`src/rtl/io_pkg.sv`:
```
`default_nettype none
// ============================================================================
// Module   : io_pkg
// Brief    : IO address map, io_enable bit indices and rd_data field layout
//            shared by the input reader and its debouncers.
// Revision : 1.0 - initial release
// ============================================================================
package io_pkg;

    localparam int unsigned c_ADDR_LEDS     = 32;
    localparam int unsigned c_ADDR_SWITCHES = 33;
    localparam int unsigned c_ADDR_BUTTONS  = 34;
    localparam int unsigned c_ADDR_SEG7     = 35;

    localparam int unsigned c_EN_SW_BIT     = 1;
    localparam int unsigned c_EN_BTN_BIT    = 2;

    localparam int unsigned c_BTN_LEVEL_LSB = 0;
    localparam int unsigned c_BTN_EVENT_LSB = 8;

    typedef enum logic [1:0] {
        RD_NONE = 2'd0,
        RD_SW   = 2'd1,
        RD_BTN  = 2'd2
    } rd_sel_e;

    // Switch read wins when both selects are high, so events are not consumed.
    function automatic rd_sel_e decode_rd_sel(input logic sw_en, input logic btn_en);
        if (sw_en) begin
            return RD_SW;
        end else if (btn_en) begin
            return RD_BTN;
        end
        return RD_NONE;
    endfunction

endpackage
`default_nettype wire

```
`src/rtl/io_debounce.sv`:
```
`default_nettype none
// ============================================================================
// Module   : io_debounce
// Brief    : One-bit two-flop synchronizer followed by a stable-count debouncer.
// Revision : 1.0 - initial release
// ============================================================================
module io_debounce #(
    parameter int DEBOUNCE_CYCLES = 100000
) (
    input  logic clk,
    input  logic rst,
    input  logic i_raw,
    output logic o_stable,
    output logic o_rise
);

    localparam int c_CNT_W = $clog2(DEBOUNCE_CYCLES + 1);
    localparam logic [c_CNT_W-1:0] c_CNT_MAX = c_CNT_W'(DEBOUNCE_CYCLES);

    logic               r_meta;
    logic               r_sync;
    logic               r_stable;
    logic [c_CNT_W-1:0] r_cnt;
    logic               w_accept;

    assign w_accept = (r_sync != r_stable) && (r_cnt == c_CNT_MAX);
    // Flags the edge on which stable goes 0->1 so events line up with the level.
    assign o_rise   = w_accept && r_sync;
    assign o_stable = r_stable;

    always_ff @(posedge clk) begin
        if (rst) begin
            r_meta   <= 1'b0;
            r_sync   <= 1'b0;
            r_stable <= 1'b0;
            r_cnt    <= '0;
        end else begin
            r_meta <= i_raw;
            r_sync <= r_meta;
            if (r_sync == r_stable) begin
                r_cnt <= '0;
            end else if (w_accept) begin
                r_stable <= r_sync;
                r_cnt    <= '0;
            end else begin
                r_cnt <= r_cnt + 1'b1;
            end
        end
    end

endmodule
`default_nettype wire

```
`src/rtl/io_input_reader.sv`:
```
`default_nettype none
// ============================================================================
// Module   : io_input_reader
// Brief    : Debounced switch/button reader with sticky press events and a
//            registered CPU read port.
// Revision : 1.0 - initial release
// ============================================================================
module io_input_reader
    import io_pkg::*;
#(
    parameter int SW_WIDTH        = 16,
    parameter int BTN_WIDTH       = 5,
    parameter int DEBOUNCE_CYCLES = 100000
) (
    input  logic                 clk,
    input  logic                 rst,
    input  logic [3:0]           io_enable,
    input  logic [SW_WIDTH-1:0]  sw_raw,
    input  logic [BTN_WIDTH-1:0] btn_raw,
    output logic [31:0]          rd_data,
    output logic                 rd_valid,
    output logic                 btn_irq
);

    logic [SW_WIDTH-1:0]  w_sw_stable;
    logic [BTN_WIDTH-1:0] w_btn_stable;
    logic [BTN_WIDTH-1:0] w_btn_rise;
    logic [BTN_WIDTH-1:0] r_event;
    logic [BTN_WIDTH-1:0] w_event_clear;
    logic [BTN_WIDTH-1:0] w_event_next;
    logic [31:0]          w_rd_next;
    rd_sel_e              w_sel;
    logic                 w_unused;

    generate
        for (genvar i = 0; i < SW_WIDTH; i++) begin : g_sw
            io_debounce #(.DEBOUNCE_CYCLES(DEBOUNCE_CYCLES)) u_deb (
                .clk      (clk),
                .rst      (rst),
                .i_raw    (sw_raw[i]),
                .o_stable (w_sw_stable[i]),
                .o_rise   ()
            );
        end

        for (genvar i = 0; i < BTN_WIDTH; i++) begin : g_btn
            io_debounce #(.DEBOUNCE_CYCLES(DEBOUNCE_CYCLES)) u_deb (
                .clk      (clk),
                .rst      (rst),
                .i_raw    (btn_raw[i]),
                .o_stable (w_btn_stable[i]),
                .o_rise   (w_btn_rise[i])
            );
        end
    endgenerate

    assign w_unused = &{1'b0, io_enable[0], io_enable[3]};
    assign w_sel    = decode_rd_sel(io_enable[c_EN_SW_BIT], io_enable[c_EN_BTN_BIT]);

    always_comb begin
        w_rd_next     = '0;
        w_event_clear = '0;
        case (w_sel)
            RD_SW: begin
                w_rd_next[SW_WIDTH-1:0] = w_sw_stable;
            end
            RD_BTN: begin
                w_rd_next[c_BTN_LEVEL_LSB +: BTN_WIDTH] = w_btn_stable;
                w_rd_next[c_BTN_EVENT_LSB +: BTN_WIDTH] = r_event;
                w_event_clear                           = r_event;
            end
            default: begin
            end
        endcase
    end

    // A press landing on the clearing edge survives: set overrides clear.
    assign w_event_next = (r_event & ~w_event_clear) | w_btn_rise;

    always_ff @(posedge clk) begin
        if (rst) begin
            r_event  <= '0;
            btn_irq  <= 1'b0;
            rd_data  <= '0;
            rd_valid <= 1'b0;
        end else begin
            r_event  <= w_event_next;
            btn_irq  <= |w_event_next;
            rd_data  <= w_rd_next;
            rd_valid <= (w_sel != RD_NONE);
        end
    end

endmodule
`default_nettype wire

```
`config.mk`:
```
export PLATFORM = ihp-sg13g2
export DESIGN_NAME = io_input_reader
export DESIGN_NICKNAME = d
export VERILOG_FILES = /design/src/rtl/io_pkg.sv /design/src/rtl/io_debounce.sv /design/src/rtl/io_input_reader.sv
export SDC_FILE = /design/constraint.sdc
export NUM_CORES = 1
export LEC_CHECK = 0
export ABC_CLOCK_PERIOD_IN_PS = 1110
export BUFFER_PORTS_ARGS = -buffer_cell sg13g2_buf_4
export CORE_ASPECT_RATIO = 0.9
export CORE_MARGIN = 20
export CORE_UTILIZATION = 50
export CTS_BUF_LIST = sg13g2_buf_4
export DETAILED_ROUTE_END_ITERATION = 6
export MAX_ROUTING_LAYER = Metal4
export PLACE_DENSITY = 0.73
export SLEW_MARGIN = 40
export SYNTH_ARGS = -nofsm -noshare
export SYNTH_HDL_FRONTEND = slang
export SYNTH_SLANG_ARGS = --single-unit
```
`constraint.sdc`:
```
create_clock -name clk -period 1.11 [get_ports clk]
set_input_delay 0.0555 -clock clk [delete_from_list [all_inputs] [get_ports clk]]
set_output_delay 0.0555 -clock clk [all_outputs]
set_load 0.02 [all_outputs]
```
---- Yosys cells after proc, flatten, opt, wreduce, memory -nomap -nowiden ----
Index checks and enable logic that the tools add are counted.
Widths: inputs -> output; s select.
word-level totals
  input bits .............................. 27
  output and inout bits ................... 34
  word-level logic and storage cells ...... 280
  bits in registers ....................... 459
cells by class
  mux-type cells .......................... 8
  reductions and logical operators ........ 71
  equality and inequality tests ........... 65
  add/subtract/negate cells ............... 21
  bitwise operators ....................... 25
operators by type and width
  cell                   count
  $add 17x1->17 const B  21
  $eq 17x17->1 const B   21
  $reduce_or 3->1        21
  $reduce_and 2->1       21
  $logic_and 1x1->1      26
  $not 1->1              22
  $eq 1x1->1             21
  $ne 1x1->1             21
  $pmux 5 s2             2
  $mux 2                 3
  $and 5x5->5            1
  $mux 5                 1
  $not 5->5              1
  $or 5x5->5             1
  $reduce_or 5->1        1
  $eq 2x1->1 const B     1
  $eq 2x2->1 const B     1
  $mux 1                 2
  $reduce_bool 2->1      1
  $reduce_or 2->1        1

---- Logic depth before layout (Yosys ltp) ----
Gate-level depths: netlist of the first run.
  word-level depth ........................ 9
  gate-level depth with buffers ........... 9
  depth with buffers taken out ............ 5

---- Cells and area by module ----
Synthesis of the first run repeated with hierarchy kept, for this count alone.
unflattened totals
  cell total of the unflattened synthesis .. 2274
  area, all modules ....................... 42812.2 um^2
by module, submodules not included
  module                             times used  area an instance (um^2)  sequential area each (um^2)  cells an instance
  io_debounce at g_btn[0].u_deb ...  20          1959.6                   979.8                        104
  io_debounce at g_sw[9].u_deb       1           1899.7                   979.8                        103
  io_input_reader                    1           1721.5                   1126.7                       91

---- Worst setup path before layout of the first run ----
No wires, ideal clock.
  path type ............................... reg2reg
  from .................................... register g_sw[0].u_deb.r_cnt[6]
  to ...................................... register g_sw[0].u_deb.r_cnt[13]
  clock period less this slack ............ 1.159 ns
  path buffers ............................ 3
  setup slack ............................. -0.049 ns
  required time ........................... 0.990 ns
  data arrival time ....................... 1.040 ns
  setup time .............................. 0.120 ns
  stages on the path, launching flop included .. 9
  cells stage by stage .................... dfrbpq_1 -> buf_8 -> or4_1 -> nor4_1 -> nand4_1 -> nand3b_1 -> buf_4 -> buf_8 -> nor2_1
between the ends
  longest elaborated chain between the ends .. 3
  elaborated cells on any way between the ends .. 4
  those cells by class .................... 1 x add/sub; 1 x eq/ne; 2 x reduce/logical
RTL lines
  element                                                RTL line           text
  from (decl)                                            io_debounce.sv:23  logic [c_CNT_W-1:0] r_cnt;
  from (signal assigned)                                 io_debounce.sv:46  r_cnt <= r_cnt + 1'b1;
  branches (longest 3 deep; another with $add 17x1->17)  -
Parallel ways; which one is timed is not known.
A chain may end at the register's enable or synchronous reset.

---- Worst setup path after layout of the first run ----
  from .................................... register g_sw[0].u_deb.r_cnt[0]
  to ...................................... register g_sw[0].u_deb.r_cnt[13]
The elaborated chain is that of the path after synthesis.

==> run_results.csv, run 1 <==
group,metric,value,unit
layout,drive_gt1_share,24.16,%
route,num_vias,15493,
critical_path,cp-start-kind,"flop",
floorplan,die_x,339.6,microns
timing,max_slew_margin,89.46,%
pwr,power.total,29500,uW
grt,grt_pass1_wl,93870,microns
grt,gr-total-overflow,0,
cts,cts_tree,"done",
critical_path,cp_data_arrival_time,1.50,ns
grt,antenna_found_initial,0,
grt,grt_max_degree,17,
timing,finalSetupViolations,80,
synth,avgSynthCellArea,17.93,sq um
route,drc,0,
timing,fin_crit_sh,103.8,%
placed_design,dpl.hpwl,41180,microns
cts,clock-sinks,443,
timing,hold_violations,0,
critical_path,end_kind,"flop",
route,antenna_left,0,
cts,clock_latency,0.46,ns
timing,skew,0.01952,ns
synth,seq_area_frac_synth,53.73,%
critical_path,cp_max_fo,5,
cts,cts_buffers,94,
pwr,vdd_drop_max,12010,uV
layout,n_antenna_cell,0,
grt,grt.total_usage,9.615,%
pwr,power_density,595.8,nW/um^2
grt,grtUsagemetal2,18.17,%
grt,busiest_layer,"Metal2",
pwr,leakagePower,2.135,uW
synth,ys_ff_latch,443,
floorplan,core_area,79130,sq um
synth,synth_area,40390,sq um
job,cap_violations,0,
floorplan,die_h,309.6,microns
route,routed_wl,59280,microns
grt,use_metal3,10.46,%
synth,yosysWarnings,1,
floorplan,ios,61,
cts,htree_levels,4,
critical_path,critPathRequiredTime,1.45,ns
route,dr.pass1.iters,5,
timing,timing.final.crit_period,1.153,ns
route,wl_per_cell,19.23,microns
layout,area_delta_synth_final,22.58,%
route,drt-vias-per-instance,5.025,
cts,root_buffer,"buf_4",
floorplan,rows,70,
synth,synth_cells,2253,
timing,worst_slew_pin_slew,0.2642,ns
timing,fmax,867.5,MHz
layout,nNetsFinal,3072,
placed_design,portBuffers,42,
synth,synth_top_area_share,53.73,%
critical_path,path_class,"flop to flop",
synth,yosysTopAreaCell,"dfrbpq_1",
floorplan,tap_cells,0,
route,drt-initial-drc-count,616,
floorplan,start_util,51.04,%
synth,synthDistinctLibCells,33,
timing,finalWorstSetupSlack,-0.04270,ns
synth,ys_top_cells_by_area,"dfrbpq_1 (54%), xor2_1 (7.6%), nor2_1 (7.2%), xnor2_1 (5.1%), nand4_1 (2.8%)",
placed_design,gp_congestion,0.5865,
status,violations,"fanout limit, setup timing",
cts,clkTransAtPathRegs,0.05,ns
timing,final_max_slew_viol_count,0,
grt,grt_util_metal4,0,%
timing,drv_fanout,1,
synth,synthFlopType,"dfrbpq_1",
timing,rsz0062_at_grt,"true",
cts,clock_path_buffers,3,
placed_design,pre_cts_slack,-0.2595,ns
hold_path,hold_path.class,"input pin to flop",
grt,first_global_vias,16081,
status,status,"complete, but fails checks",
floorplan,fp.dieArea,105100,sq um
==> where the power goes <==
part	internal, uW	switching, uW
clock	3330	3760
combinational	305	437
sequential	21600	30.1
==> logic make-up after synthesis <==
group	share of synthesized area, %
compound gates	1.032
xor+xnor	12.72
simple gates	23.48
buf+inv	8.953
other cells	0.03594
mux	0.04492
flops	53.73
==> critical path: stages, from the launching register on <==
cell and delay [ns]:
dfrbpq_1 0.19, or4_1 0.21, nor4_2 0.12, nand4_1 0.16
nand3b_1 0.14, buf_2 0.12, buf_8 0.08, nor2_2 0.03
==> layout by cell type (no fill, tap or decap), types with 18 or more instances in the layout <==
| cell | count |
|---|---|
| a21oi_1 | 24 |
| and2_1 | 26 |
| and4_1 | 35 |
| buf_1 | 348 |
| buf_2 | 53 |
| buf_4 | 147 |
| buf_8 | 62 |
| dfrbpq_1 | 350 |
| dfrbpq_2 | 93 |
| dlygate4sd3_1 | 34 |
| inv_1 | 81 |
| nand2_1 | 116 |
| nand2b_1 | 18 |
| nand3_1 | 110 |
| nand4_1 | 104 |
| nor2_1 | 127 |
| nor2_2 | 273 |
| nor2b_1 | 78 |
| nor4_2 | 55 |
| tiehi | 443 |
| xnor2_1 | 143 |
| xor2_1 | 211 |
==> synthesized netlist by cell type, types with 19 or more instances <==
library cell	number
xnor2_1	143
buf_1	150
buf_8	31
and4_1	35
dfrbpq_1	443
nor2_1	398
xor2_1	211
nand3_1	110
nand4_1	104
and2_1	26
buf_4	41
a21oi_1	29
nor3_1	19
nor4_1	40
buf_2	85
nor2b_1	82
inv_1	54
nand2_1	131
nor4_2	24
==> final cells by class <==
class | count | area, sq um
fillers | 3821 | 29620
flip-flops and latches | 443 | 21870
multi-input cells | 1444 | 16540
repair buffers | 549 | 5841
tie cells | 459 | 3331
clock buffers | 97 | 1408
inverters | 54 | 295.7
clock inverters | 37 | 225.0
==> metal layers <==
metal / vias up / share of wire, % / wire length [microns]
Metal1: 8732 / - / -
Metal2: 6612 / 60 / 35830
Metal3: 149 / 38 / 22740
Metal4: 0 / 1.2 / 714
Metal5: - / 0 / 0
==> stage by stage <==
stage,util [%],hold WS (ns),cell area (sq um),std cells,setup TNS [ns]
6_report,62.57,0.1223,49510,3083,-1.506
5_1_grt,62.57,0.04006,49510,3083,-21.52
4_1_cts,59.78,-0.1465,47300,3013,-2.159
3_5_place_dp,55.61,0.2096,44000,2795,-8.743
3_3_place_gp,55.60,0.2098,43990,2794,-2.294
2_1_floorplan,-,0.1456,43780,2710,-0.09731
==> worst paths after layout <==
| check | from | cells past startpoint | slack, ns | endpoint |
|---|---|---|---|---|
| worst min register to register | g_sw[15].u_deb.r_meta$_SDFF_PP0_ | 1 | 0.24 | g_sw[15].u_deb.r_sync$_SDFF_PP0_ |
| worst max register to register | g_sw[0].u_deb.r_cnt[0]$_SDFF_PP0_ | 7 | -0.04 | g_sw[0].u_deb.r_cnt[13]$_SDFF_PP0_ |
| worst min-delay path | btn_raw[2] | 3 | 0.12 | g_btn[2].u_deb.r_meta$_SDFF_PP0_ |
| worst max-delay path | g_sw[0].u_deb.r_cnt[0]$_SDFF_PP0_ | 7 | -0.04 | g_sw[0].u_deb.r_cnt[13]$_SDFF_PP0_ |
==> flip-flops by register name, summed over array words and instances, names as in the netlist <==
name,cells
btn_irq,1
g_btn.u_deb.o_stable,5
g_btn.u_deb.r_cnt,85
g_btn.u_deb.r_meta,5
g_btn.u_deb.r_sync,5
g_sw.u_deb.o_stable,16
g_sw.u_deb.r_cnt,272
g_sw.u_deb.r_meta,16
g_sw.u_deb.r_sync,16
r_event,5
rd_data,16
rd_valid,1
==> what timing repair did <==
action,CTS,global route
cloned,0,0
setup buffers,55,81
pin swaps,136,337
hold endpoints to repair,54,19
gates resized for setup,137,412
hold buffers,33,1
endpoints found under the setup margin,265,377
(Power assumes the default switching activity.)
==> run 2: changes to the inputs <==
--- a/config.mk
+++ b/config.mk
@@ -7,7 +7,7 @@
 export LEC_CHECK = 0
 export ABC_CLOCK_PERIOD_IN_PS = 1110
 export BUFFER_PORTS_ARGS = -buffer_cell sg13g2_buf_4
-export CORE_ASPECT_RATIO = 0.9
+export CORE_ASPECT_RATIO = 0.6
 export CORE_MARGIN = 20
 export CORE_UTILIZATION = 50
 export CTS_BUF_LIST = sg13g2_buf_4
==> run 2 against run 1 <==
  * The flow still finishes with violations (fanout limit, setup timing)
  * Wire length increased by 3.1%
  * Worst hold slack got worse by 0.060 ns
  * Critical path depth decreased by 1
  * Die area increased by 0.68%
  * Setup slack got worse by 0.042 ns
  * Largest cell class unchanged
  * Largest power group unchanged
==> run_results.csv, run 2 (synthesis results as in run 1) <==
group,metric,value,unit
layout,multi_input_area,16620,sq um
hold_path,hold_path.class,"input pin to flop",
floorplan,rows,57,
route,drt-initial-drc-count,666,
floorplan,die_h,260.2,microns
layout,area.sequential,21850,sq um
grt,antenna_found_initial,0,
timing,fin_crit_sh,107.6,%
layout,largest_reg_flops,272,
timing,finalSetupViolations,121,
route,routed_wl,61130,microns
critical_path,cp_data_arrival_time,1.52,ns
timing,fmax,836.9,MHz
grt,grt_pass1_wl,97560,microns
grt,grt_max_degree,17,
layout,n_antenna_cell,0,
pwr,leakagePower,2.124,uW
cts,htree_levels,4,
timing,drv_fanout,1,
layout,n_fill_cell,3788,
route,dr.pass1.iters,4,
pwr,vdd_drop_max,11650,uV
placed_design,dpl.hpwl,42430,microns
route,num_vias,15663,
floorplan,start_util,51.12,%
status,violations,"fanout limit, setup timing",
timing,hold_violations,0,
route,drc,0,
layout,area_delta_synth_final,22.96,%
grt,first_global_vias,16633,
timing,skew,0.01837,ns
layout,utilization,62.85,%
route,wl_per_cell,19.85,microns
cts,clock_path_buffers,3,
timing,fin_hold_ws,0.06227,ns
placed_design,gp_congestion,0.5532,
job,cap_violations,0,
layout,nNetsFinal,3063,
cts,clock-sinks,443,
timing,timing.final.crit_period,1.195,ns
floorplan,die_x,406.9,microns
cts,clkTransAtPathRegs,0.05,ns
cts,cts_buffers,89,
timing,rsz0062_at_grt,"true",
cts,cts_tree,"done",
critical_path,critPathRequiredTime,1.44,ns
layout,drive_gt1_share,24.90,%
timing,tns,-3.813,ns
critical_path,cp-start-kind,"flop",
critical_path,path_class,"flop to flop",
floorplan,ios,61,
critical_path,end_kind,"flop",
placed_design,pre_cts_slack,-0.09983,ns
grt,grt.total_usage,9.990,%
grt,gr-total-overflow,0,
cts,root_buffer,"buf_4",
floorplan,fp.dieArea,105900,sq um
pwr,power_density,595.1,nW/um^2
route,antenna_left,0,
route,drt-vias-per-instance,5.085,
placed_design,portBuffers,42,
timing,final_max_slew_viol_count,0,
timing,finalWorstSetupSlack,-0.08484,ns
status,status,"complete, but fails checks",
layout,final_common_cell,"tiehi",
cts,clock_latency,0.46,ns
critical_path,cp_max_fo,5,
timing,worst_slew_pin_slew,0.2591,ns
layout,final_cell_mix,"tiehi (443), dfrbpq_1 (359), buf_1 (326)",
floorplan,tap_cells,0,
timing,max_slew_margin,89.67,%
layout,reg_top3,"g_sw.u_deb.r_cnt: 272 flops, g_btn.u_deb.r_cnt: 85 flops",
floorplan,core_area,79010,sq um
layout,regMostFlops,"g_sw.u_deb.r_cnt",
run 2: per-stage QoR:
stage,cells,area [sq um],power [uW]
CTS,3024,47750,29610
finish,3080,49660,29550
global route,3080,49660,30420
detailed placement,2803,44040,22460
floorplan,2710,43780,22370
global placement,2803,44040,22450
run 2: path summary, 6_finish.rpt:
path,end,slack (ns),startpoint,cells past startpoint
worst max-delay path,g_sw[10].u_deb.r_cnt[16]$_SDFF_PP0_,-0.08,g_sw[10].u_deb.r_cnt[11]$_SDFF_PP0_,6
worst min-delay path,g_sw[5].u_deb.r_cnt[7]$_SDFF_PP0_,0.06,rst,5
worst max register to register,g_sw[10].u_deb.r_cnt[16]$_SDFF_PP0_,-0.08,g_sw[10].u_deb.r_cnt[11]$_SDFF_PP0_,6
worst min register to register,g_sw[4].u_deb.r_sync$_SDFF_PP0_,0.25,g_sw[4].u_deb.r_meta$_SDFF_PP0_,1
run 2: final cells by class:
| type | instances | share of cell area, % |
|---|---|---|
| flip-flops and latches | 443 | 44.01 |
| multi-input cells | 1444 | 33.47 |
| repair buffers | 545 | 11.91 |
| tie cells | 459 | 6.708 |
| clock buffers | 97 | 2.835 |
| inverters | 54 | 0.5919 |
| clock inverters | 38 | 0.4750 |
run 2: routing by layer:
layer | vias up | global-route usage, % | wire (microns)
Metal5 | - | - | 0
Metal4 | 0 | 0.007914 | 720
Metal3 | 141 | 11.66 | 25240
Metal2 | 6824 | 17.88 | 35170
Metal1 | 8698 | - | -
run 2: worst max-delay path, stage by stage (launching register included):
cell and delay [ns]:
dfrbpq_1 0.19, nor4_2 0.13, nand4_1 0.23, nor4_2 0.15, or3_2 0.22, buf_8 0.11, nor2_2 0.03
run 2: what timing repair did:
action / 4_1_cts / 5_1_grt
pin swaps: 215 / 290
gates resized for setup: 231 / 342
setup endpoints to repair: 287 / 379
hold buffers: 34 / 1
setup buffers: 53 / 67
hold endpoints to repair: 53 / 1
run 2: report_power, final:
group	switching (uW)	internal, uW	total (uW)
clock network	3800	3340	7140
logic	442	317	759
registers	31.2	21600	21600
total	4280	25300	29600
==> run 3: changes to the inputs <==
--- a/config.mk
+++ b/config.mk
@@ -10,7 +10,6 @@
 export CORE_ASPECT_RATIO = 0.6
 export CORE_MARGIN = 20
 export CORE_UTILIZATION = 50
-export CTS_BUF_LIST = sg13g2_buf_4
 export DETAILED_ROUTE_END_ITERATION = 6
 export MAX_ROUTING_LAYER = Metal4
 export PLACE_DENSITY = 0.73
==> run 3 against run 2 <==
  * The flow finishes with violations (setup timing)
  * Core utilization rose by 1.8 points
  * Cell area rose by 2.8%
  * Flip-flop and latch count unchanged
  * Sequential power barely moved
  * Critical endpoint is now g_sw[0].u_deb.o_stable$_SDFFE_PP0P_
  * Largest power group unchanged
  * Highest routed layer unchanged
==> run_results.csv, run 3 (synthesis results as in run 1) <==
group,metric,value,unit
status,status,"complete, but fails checks",
status,violations,"setup timing",
timing,worst_slew_pin_slew,0.2784,ns
grt,first_global_vias,16523,
layout,largest_reg_flops,272,
timing,skew,0.006572,ns
timing,finalWorstSetupSlack,-0.09011,ns
route,num_vias,15566,
timing,finalSetupViolations,105,
placed_design,dpl.hpwl,42430,microns
timing,max_slew_margin,88.90,%
timing,final_max_slew_viol_count,0,
layout,reg_top3,"g_sw.u_deb.r_cnt: 272 flops, g_btn.u_deb.r_cnt: 85 flops",
placed_design,portBuffers,42,
route,drc,0,
grt,grt_max_degree,9,
floorplan,start_util,51.12,%
timing,timing.final.crit_period,1.200,ns
layout,area_delta_synth_final,26.46,%
timing,rsz0062_at_grt,"true",
cts,cts_buffers,65,
hold_path,hold_path.class,"input pin to flop",
pwr,power_density,698.1,nW/um^2
route,dr.pass1.iters,4,
cts,clock_latency,0.29,ns
floorplan,die_x,406.9,microns
floorplan,fp.dieArea,105900,sq um
layout,final_common_cell,"tiehi",
hold_path,min_from,"io_enable[1]",
route,wl_per_cell,20.33,microns
critical_path,r2r-start,"g_sw[0].u_deb.r_cnt[6]$_SDFF_PP0_",
timing,fmax,833.3,MHz
floorplan,die_h,260.2,microns
cts,htree_levels,3,
job,cap_violations,0,
critical_path,cp_max_fo,2,
critical_path,timing.rr.end,"g_sw[0].u_deb.o_stable$_SDFFE_PP0P_",
cts,cts_tree,"done",
critical_path,path_class,"flop to flop",
layout,utilization,64.64,%
grt,grt_pass1_wl,97700,microns
grt,antenna_found_initial,0,
timing,fin_crit_sh,108.1,%
cts,clock-sinks,443,
critical_path,ff2ff_setup_slack,-0.09,ns
layout,final_cell_mix,"tiehi (443), dfrbpq_1 (347), buf_1 (339)",
cts,clock_path_buffers,3,
pwr,leakagePower,2.096,uW
grt,grt.total_usage,9.991,%
pwr,vdd_drop_max,25430,uV
critical_path,critPathRequiredTime,1.27,ns
critical_path,end_kind,"flop",
placed_design,gp_congestion,0.5532,
floorplan,tap_cells,0,
route,drt-initial-drc-count,612,
route,metal4_wirelength,882,microns
grt,gr-total-overflow,0,
critical_path,cp_data_arrival_time,1.36,ns
layout,n_antenna_cell,0,
layout,drive_gt1_share,25.11,%
timing,hold_violations,0,
layout,nNetsFinal,3051,
layout,regMostFlops,"g_sw.u_deb.r_cnt",
timing,fin_hold_ws,0.05689,ns
critical_path,r2r.worst_path.cells,6,
critical_path,cp-start-kind,"flop",
hold_path,hold_end,"rd_data[0]$_SDFF_PP0_",
floorplan,rows,57,
floorplan,core_area,79010,sq um
floorplan,ios,61,
timing,drv_fanout,0,
hold_path,hold_depth,3,
layout,n_fill_cell,3636,
route,wl_metal2,35750,microns
route,routed_wl,61460,microns
route,routed-wl-metal3,24830,microns
route,antenna_left,0,
cts,root_buffer,"buf_16",
route,drt-vias-per-instance,5.149,
cts,clkTransAtPathRegs,0.02,ns
run 3: critical path, cell delays in order (launching register included):
cell	delay, ns
dfrbpq_2	0.19
or4_1	0.22
nor4_2	0.15
nand4_1	0.16
buf_1	0.11
mux2_1	0.14
nor2b_2	0.10
run 3: cell type report:
cell class | count | area (sq um) | share of cell area [%]
Clock buffer | 66 | 2994 | 5.862
Inverter | 54 | 293.9 | 0.5755
Multi-Input combinational cell | 1444 | 16650 | 32.60
Sequential cell | 443 | 21880 | 42.83
Tie cell | 459 | 3331 | 6.522
Timing Repair Buffer | 557 | 5929 | 11.61
run 3: through the flow:
step                      setup WS (ns)  cell area (sq um)  total power (uW)  std cells   TNS, ns
after floorplan                -0.01549              43780             22370       2710  -0.09731
after global placement         -0.06949              44040             22450       2803    -4.471
after detailed placement       -0.09983              44040             22460       2803    -9.544
after CTS                      -0.08403              49040             35740       2952    -2.802
after global routing            -0.1457              51070             36470       3023    -24.30
final                          -0.09011              51070             35650       3023    -3.443
run 3: what timing repair did:
item / CTS / global route
endpoints found under the setup margin: 303 / 376
pin swaps: 191 / 314
setup buffers: 62 / 85
hold endpoints to repair: 25 / 0
resized for setup: 228 / 375
hold buffers: 22 / 0
run 3: power breakdown:
part / internal, uW / total [uW] / switching, uW
Combinational: 296 / 738 / 441
Clock: 8640 / 13100 / 4500
Sequential: 21700 / 21800 / 31.0
Total: 30700 / 35700 / 4970
run 3: worst max path at each step:
stage	from	endpoint	slack [ns]
global route	g_sw[6].u_deb.r_cnt[11]$_SDFF_PP0_	g_sw[6].u_deb.r_cnt[4]$_SDFF_PP0_	-0.15
CTS	g_sw[0].u_deb.r_cnt[6]$_SDFF_PP0_	g_sw[0].u_deb.o_stable$_SDFFE_PP0P_	-0.08
detailed placement	g_sw[5].u_deb.r_cnt[0]$_SDFF_PP0_	g_sw[5].u_deb.r_cnt[12]$_SDFF_PP0_	-0.1
floorplan	g_sw[0].u_deb.r_cnt[6]$_SDFF_PP0_	g_sw[0].u_deb.r_cnt[13]$_SDFF_PP0_	-0.02
finish	g_sw[0].u_deb.r_cnt[6]$_SDFF_PP0_	g_sw[0].u_deb.o_stable$_SDFFE_PP0P_	-0.09
global placement	g_sw[2].u_deb.r_cnt[0]$_SDFF_PP0_	g_sw[2].u_deb.r_cnt[3]$_SDFF_PP0_	-0.07
run 3: layer usage:
layer	GRT usage, %	share of wire, %
Metal5	-	0
Metal4	0.01187	1.4
Metal3	11.37	40
Metal2	18.24	58
